## config.mk

```make
export PLATFORM = asap7
export DESIGN_NAME = lpif_dstrm_rr_arb
export DESIGN_NICKNAME = d
export VERILOG_FILES = /design/src/rtl/lpif_dstrm_rr_arb.sv
export SDC_FILE = /design/constraint.sdc
export NUM_CORES = 1
export LEC_CHECK = 0
export BUFFER_PORTS_ARGS = -buffer_cell BUFx2_ASAP7_75t_R
export CORE_AREA = 1 1 43.6 43.8
export CORNER = WC
export CTS_BUF_LIST = BUFx2_ASAP7_75t_R
export CTS_CLUSTER_SIZE = 8
export DETAILED_ROUTE_END_ITERATION = 8
export DIE_AREA = 0 0 44.6 44.8
export GPL_TIMING_DRIVEN = 1
export PLACE_DENSITY = 0.41
export RECOVER_POWER = 100
export SETUP_SLACK_MARGIN = 30.0
export SLEW_MARGIN = 20
export SYNTH_ARGS = -nofsm -noshare
export SYNTH_HDL_FRONTEND = slang
export SYNTH_SLANG_ARGS = --single-unit
```

## constraint.sdc

```tcl
# times in ps, capacitances in fF
create_clock -name clk_wr -period 3430 [get_ports clk_wr]
set_input_delay 343 -clock clk_wr [delete_from_list [all_inputs] [get_ports clk_wr]]
set_output_delay 343 -clock clk_wr [all_outputs]
set_load 1 [all_outputs]
```

## src/rtl/lpif_dstrm_rr_arb.sv

```systemverilog
// Round-robin arbiter sharing one LPIF downstream flit channel among up to four stacks.
// Bursts are capped at MAX_BURST flits; the winner's index is stamped on dstrm_protid.
module lpif_dstrm_rr_arb #(
  parameter int unsigned NUM_REQ    = 4,
  parameter int unsigned DATA_WIDTH = 256,
  parameter int unsigned MAX_BURST  = 8
) (
  input  logic                          clk_wr,
  input  logic                          rst_wr,
  input  logic [NUM_REQ-1:0]            req_valid,
  input  logic [NUM_REQ*DATA_WIDTH-1:0] req_data,
  input  logic [NUM_REQ-1:0]            req_last,
  output logic [NUM_REQ-1:0]            req_ready,
  input  logic [3:0]                    lnk_state,
  input  logic                          dstrm_ready,
  output logic [3:0]                    dstrm_state,
  output logic [1:0]                    dstrm_protid,
  output logic [DATA_WIDTH-1:0]         dstrm_data,
  output logic                          dstrm_dvalid,
  output logic [3:0]                    dstrm_crc,
  output logic                          dstrm_crc_valid,
  output logic                          dstrm_valid,
  output logic                          arb_busy
);

  localparam int unsigned BCW        = $clog2(MAX_BURST) + 1;
  localparam logic [3:0]  LNK_ACTIVE = 4'h1;

  typedef enum logic {IDLE, BURST} state_t;

  state_t                  state, state_nxt;
  logic [1:0]              grant, rr_ptr, sel, grant_inc;
  logic                    sel_found;
  logic [BCW-1:0]          burst_cnt;
  logic                    out_full;
  logic [DATA_WIDTH-1:0]   out_data;
  logic [1:0]              out_protid;
  logic                    g_valid, g_last;
  logic [DATA_WIDTH-1:0]   g_data;
  logic                    slot_free, accept, burst_end;

  // Search order starts at rr_ptr and wraps; offset-major loop keeps indices constant.
  always_comb begin
    sel       = '0;
    sel_found = 1'b0;
    for (int unsigned k = 0; k < NUM_REQ; k++) begin
      for (int unsigned i = 0; i < NUM_REQ; i++) begin
        if (!sel_found && req_valid[i] && (((32'(rr_ptr) + k) % NUM_REQ) == i)) begin
          sel_found = 1'b1;
          sel       = 2'(i);
        end
      end
    end
  end

  always_comb begin
    g_valid = 1'b0;
    g_last  = 1'b0;
    g_data  = '0;
    for (int unsigned i = 0; i < NUM_REQ; i++) begin
      if (grant == 2'(i)) begin
        g_valid = req_valid[i];
        g_last  = req_last[i];
        g_data  = req_data[i*DATA_WIDTH +: DATA_WIDTH];
      end
    end
  end

  assign grant_inc = (grant == 2'(NUM_REQ - 1)) ? '0 : grant + 2'd1;
  assign slot_free = ~out_full | dstrm_ready;

  always_comb begin
    state_nxt = state;
    req_ready = '0;
    accept    = 1'b0;
    burst_end = 1'b0;
    case (state)
      IDLE: begin
        if (lnk_state == LNK_ACTIVE && sel_found) state_nxt = BURST;
      end
      BURST: begin
        for (int unsigned i = 0; i < NUM_REQ; i++) begin
          if (grant == 2'(i)) req_ready[i] = slot_free;
        end
        accept    = g_valid & slot_free;
        burst_end = accept & (g_last | (burst_cnt == BCW'(MAX_BURST - 1)));
        if (burst_end) state_nxt = IDLE;
      end
      default: state_nxt = IDLE;
    endcase
  end

  always_ff @(posedge clk_wr or posedge rst_wr) begin
    if (rst_wr) begin
      state     <= IDLE;
      grant     <= '0;
      rr_ptr    <= '0;
      burst_cnt <= '0;
    end else begin
      state <= state_nxt;
      if (state == IDLE && state_nxt == BURST) begin
        grant     <= sel;
        burst_cnt <= '0;
      end
      if (accept)    burst_cnt <= burst_cnt + BCW'(1);
      if (burst_end) rr_ptr    <= grant_inc;
    end
  end

  // Output slot: a new accept overwrites the slot only when it is empty or draining.
  always_ff @(posedge clk_wr or posedge rst_wr) begin
    if (rst_wr) begin
      out_full    <= 1'b0;
      out_data    <= '0;
      out_protid  <= '0;
      dstrm_state <= '0;
      dstrm_valid <= 1'b0;
    end else begin
      dstrm_state <= lnk_state;
      dstrm_valid <= 1'b1;
      if (accept) begin
        out_full   <= 1'b1;
        out_data   <= g_data;
        out_protid <= grant;
      end else if (dstrm_ready) begin
        out_full <= 1'b0;
      end
    end
  end

  assign dstrm_dvalid    = out_full;
  assign dstrm_data      = out_data;
  assign dstrm_protid    = out_protid;
  assign dstrm_crc       = 4'h0;
  assign dstrm_crc_valid = 1'b0;
  assign arb_busy        = (state == BURST);

endmodule
```

==> After elaboration in Yosys (flattened, before gate mapping) <==
Cells that the tools add are included.
{ "totals": {"reg_bits": 273, "inputBits": 1039, "output_inout_bits": 274} }
{ "op_classes": {"addsub": 5, "eq_ne": 17, "muxes": 58, "n_bitwise": 6, "reduce_logical": 55} }
{ "op_table": {"columns": ["op", "count"], "rows": [
  ["256-bit 2-to-1 mux", 4],
  ["32-bit logical NOT", 4],
  ["1-bit 2-to-1 mux", 35],
  ["1-bit logical AND", 33],
  ["2-bit 2-to-1 mux", 15],
  ["2-bit == test, second input constant", 10],
  ["1-bit logical NOT", 15],
  ["4-bit 2-to-1 mux", 3],
  ["2-bit by 1-bit == test with 1-bit output, second input constant", 5],
  ["2-bit by 1-bit adder with 2-bit output, second input constant", 2],
  ["2-bit adder, second input constant", 2],
  ["4-bit by 1-bit adder with 4-bit output, second input constant", 1],
  ["4-bit by 1-bit == test with 1-bit output, second input constant", 1],
  ["4-bit by 3-bit == test with 1-bit output, second input constant", 1],
  ["2-bit nonzero test", 2],
  ["1-bit bitwise AND", 2],
  ["2-bit logical NOT", 1],
  ["1-bit inverter", 2],
  ["1-bit OR", 2],
  ["1-bit one-hot mux with 2 select lines", 1]
]} }

==> Depth between registers and ports, before layout <==
{ "depth": {"depth_word": 69, "ltp_mapped": 8, "mapped_depth_nobuf": 5} }

==> Least setup slack after synthesis <==
No wires, ideal clock.
{ "synth_path": {"kind": "input port to output port", "from": "in dstrm_ready", "to": "out req_ready[3]", "arrival_ps": 455.6, "required_time_ps": 3087.0, "path_slack_ps": 2631.4, "path_stages": 4, "path_cell_list": "OR2x2 NAND2x1 OR3x1 INVx1"} }
{ "synth_via": {"elab_chain_len": 3} }
{ "synth_rtl": {"columns": ["element", "line_no", "source"], "rows": [
  ["start: declaration", "15", "input logic dstrm_ready,"],
  ["1-bit OR", "70", "assign slot_free = ~out_full | dstrm_ready;"],
  ["1-bit 2-to-1 mux", "83", "if (grant == 2'(i)) req_ready[i] = slot_free;"],
  ["4-bit 2-to-1 mux", "77", "case (state)"],
  ["end: declaration", "13", "output logic [NUM_REQ-1:0] req_ready,"]
]} }
No other way between the ends.

==> Worst setup path after layout <==
{ "layout_path": {"from": "reg grant[1]", "to": "reg out_data[176] (netlist: dstrm_data[176])"} }
{ "layout_via": {"elab_chain_len": 7, "word_cells_on_any_way": 14, "classes_between": "eq/ne (3); mux (9); bitwise (1); reduce/logical (1)"} }
{ "layout_rtl": {"columns": ["element", "line_no", "source"], "rows": [
  ["start: declaration", "32", "logic [1:0] grant, rr_ptr, sel, grant_inc;"],
  ["start signal: assignment", "102", "grant <= sel;"],
  ["2-bit logical NOT", "61", "if (grant == 2'(i)) begin"],
  ["1-bit 2-to-1 mux (4 in a row)", "61", null],
  ["1-bit bitwise AND", "85", "accept = g_valid & slot_free;"],
  ["1-bit 2-to-1 mux", "77", null],
  ["end signal: assignment", "123", "out_data <= g_data;"],
  ["end: declaration", "36", "logic [DATA_WIDTH-1:0] out_data;"]
]} }
Several ways; a longest one is shown, not always the timed one.
A chain may end at the register's enable or synchronous reset.

==> flow_summary.yaml <==
job:
  drv_cap: 1
timing:
  relSlewSlack_pct: -131
  tightest_slew_ps: 739
  rsz0062_at_grt: "false"
  finalSetupViolCount: 0
  tns_ps: 0
  worst_clock_skew_ps: 16.5
  drv_slew: 464
  min_period_ps: 1313
  hold_viol: 0
  fmax_mhz: 761
  finalCritPeriodShare_pct: 38.3
worst_hold_path:
  hold_path.class: "reg -> reg"
  hp-start: "burst_cnt[3]$_DFFE_PP0P_"
placed_design:
  gp_congestion: 0.602
  port_buffers: 1307
  dp_hpwl_um: 13100
logic_synthesis:
  syn_area_um2: 305
  ys_types: 28
  yosys_warnings: 1
  synth_seq_cells: 273
  seq_area_frac_synth_pct: 33.9
  avgSynthCellArea_um2: 0.115
  synthCells: 2651
power:
  power_leakage_nw: 4760
  power_density_nw_per_um2: 1360
  peakVddDrop_uv: 441
worst_setup_path:
  start_kind: "flip-flop"
  cpMostUsedCell: "BUFx2"
  crit_chain: "INVx1 > AOI211x1 > NOR3x1 > BUFx2 > BUFx2 > OA211x2 > AO21x1"
  cp-startpoint: "grant[1]$_DFFE_PP0P_"
  crit_family: "buffers and inverters"
  cp-end-kind: "flip-flop"
  critPathArrivalTime_ps: 1456
  r2r-start: "grant[1]$_DFFE_PP0P_"
  cp_data_required_time_ps: 3573
  slowest_stage: "INVx1"
  crit_type: "reg -> reg"
  cp_max_fo: 70
  crit_buf_inv: 3
  crit_path_max_incr_delay_ps: 297
clock_tree:
  insertion_delay_ps: 183
  cts.sinks: 273
  cts_tree: "done"
  cts_setup_buffers: 0
  h-tree-depth: 2
  cts_buffer_depth: 3
  cts_made_buffers: 56
  cts.repair.resized: 0
  clkTransAtPathRegs_ps: 36
  cts.hold.buffers_added: 0
  root_buffer: "BUFx2"
detailed_routing:
  ant_nets: 0
  firstDrtPassIters: 4
  drtIter0Drc: 584
  viasPerCell: 6.94
  routed_wl_um: 16300
  drc: 0
  vias: 31500
  wire_per_inst_um: 3.59
floorplanning:
  rows: 158
  ios: 1313
  die_h_um: 44.8
  initial_core_util_pct: 16.8
  dieArea_um2: 2000
  die_x_um: 44.6
  core_area_um2: 1820
cells_and_area:
  layout.nets: 5142
  drive_above_1_share_pct: 60.1
  final_util_pct: 23.0
  nFillCells: 8759
  n_antenna_cell: 0
  area_growth_pct: 37.0
grt:
  grt_usage_pct: 9.28
  grt_pass1_vias: 28600
  grt_pass1_wl_um: 21500
  grt_start_max_net_pins: 93
  overflow: 0
status:
  violations: "max-capacitance violations, max-slew violations"
  outcome: "finished with violations"
-- sequential cells by signal, summed over array words and instances, names as in the netlist --
name	count
arb_busy	1
dstrm_protid	2
dstrm_data	256
dstrm_state	4
burst_cnt	4
dstrm_dvalid	1
grant	2
dstrm_valid	1
rr_ptr	2
-- final timing paths --
check / to / slack, ps / cells after the start
worst min-delay path: burst_cnt[3]$_DFFE_PP0P_ / 88 / 1
worst max-delay path: dstrm_data[176]$_DFFE_PP0P_ / 2117 / 7
min in group asynchronous: dstrm_data[188]$_DFFE_PP0P_ / 345 / 2
worst min register to register: burst_cnt[3]$_DFFE_PP0P_ / 88 / 1
worst max register to register: dstrm_data[176]$_DFFE_PP0P_ / 2117 / 7
max in group asynchronous: dstrm_data[84]$_DFFE_PP0P_ / 2283 / 5
-- cells by family after synthesis --
group	share of synthesized area (%)
AO/OA/AOI/OAI	32.9
AND/OR/NAND/NOR	23.2
buffers and inverters	9.94
flip-flops	33.9
other	0.0287
XOR/XNOR	0.0526
-- cell type report --
type                       instances  area, µm²  share of cell area, %
clock inverter                    15      0.919                  0.220
clock buffer                      78       5.69                   1.36
sequential                       273        103                   24.8
tie                              279       12.2                   2.92
inverter                         281       12.3                   2.94
multi-input combinational       1861        171                   41.0
timing repair buffer            1351        101                   24.1
tap                              396       11.5                   2.76
-- power by group --
part           internal, mW  total, mW  switching [mW]
registers             0.118      0.130          0.0105
clock network        0.0186     0.0499          0.0312
logic                 0.196      0.387           0.188
total                 0.333      0.567           0.229
-- Yosys cell counts, drive strengths merged --
cell type  instances  area, µm²
AO21             779       68.1
AND2             514       45.0
INV              281       12.3
DFFASRHQN        273        103
OA211            261       30.4
OR2              260       22.7
BUF              234       18.0
NAND2             10      0.875
OR3                6      0.525
AND3               5      0.437
NOR2               5      0.437
OA21               5      0.510
OR4                4      0.408
OAI21              3      0.350
AND4               1      0.102
AO22               1      0.131
AO32               1      0.117
AOI211             1      0.175
AOI21              1      0.117
AOI221             1      0.204
AOI22              1      0.146
NOR3               1      0.160
TIEHI              1     0.0437
TIELO              1     0.0437
XOR2               1      0.160
-- per-stage QoR --
step	instances	setup WS, ps	hold WS, ps	total power [mW]	instance area [µm²]
2_1_floorplan	2928	1759	84.1	0.419	317
3_3_place_gp	4434	2359	89.3	0.519	410
3_5_place_dp	4434	2356	89.4	0.519	410
4_1_cts	4527	2477	89.1	0.570	417
5_1_grt	4534	2039	93.7	0.596	418
6_report	4534	2117	88.0	0.567	418
-- layer usage --
| layer | track usage [%] | wire [µm] | vias to the layer above |
|---|---|---|---|
| M1 | - | - | 11400 |
| M2 | 19.8 | 6060 | 16800 |
| M3 | 15.8 | 6450 | 2430 |
| M4 | 6.21 | 2340 | 818 |
| M5 | 4.51 | 1410 | 4 |
| M6 | 0 | 4 | 0 |
| M7 | 0 | 0 | - |
-- placed cells by master (no fill, tap or decap), drive strengths merged --
cell,netlist,routed
TIELO,1,5
AOI22,1,1
AO22,1,1
NOR2,5,5
AND4,1,1
TIEHI,1,274
AO21,779,779
OA21,5,5
AND3,5,5
OR2,260,260
OR3,6,6
NOR3,1,1
AOI211,1,1
OAI21,3,3
OA211,261,261
BUF,234,1429
NAND2,10,10
OR4,4,4
AOI21,1,1
XOR2,1,1
DFFASRHQN,273,273
INV,281,296
AO32,1,1
AND2,514,514
AOI221,1,1
Note: power is estimated with default switching activity, not from simulation.
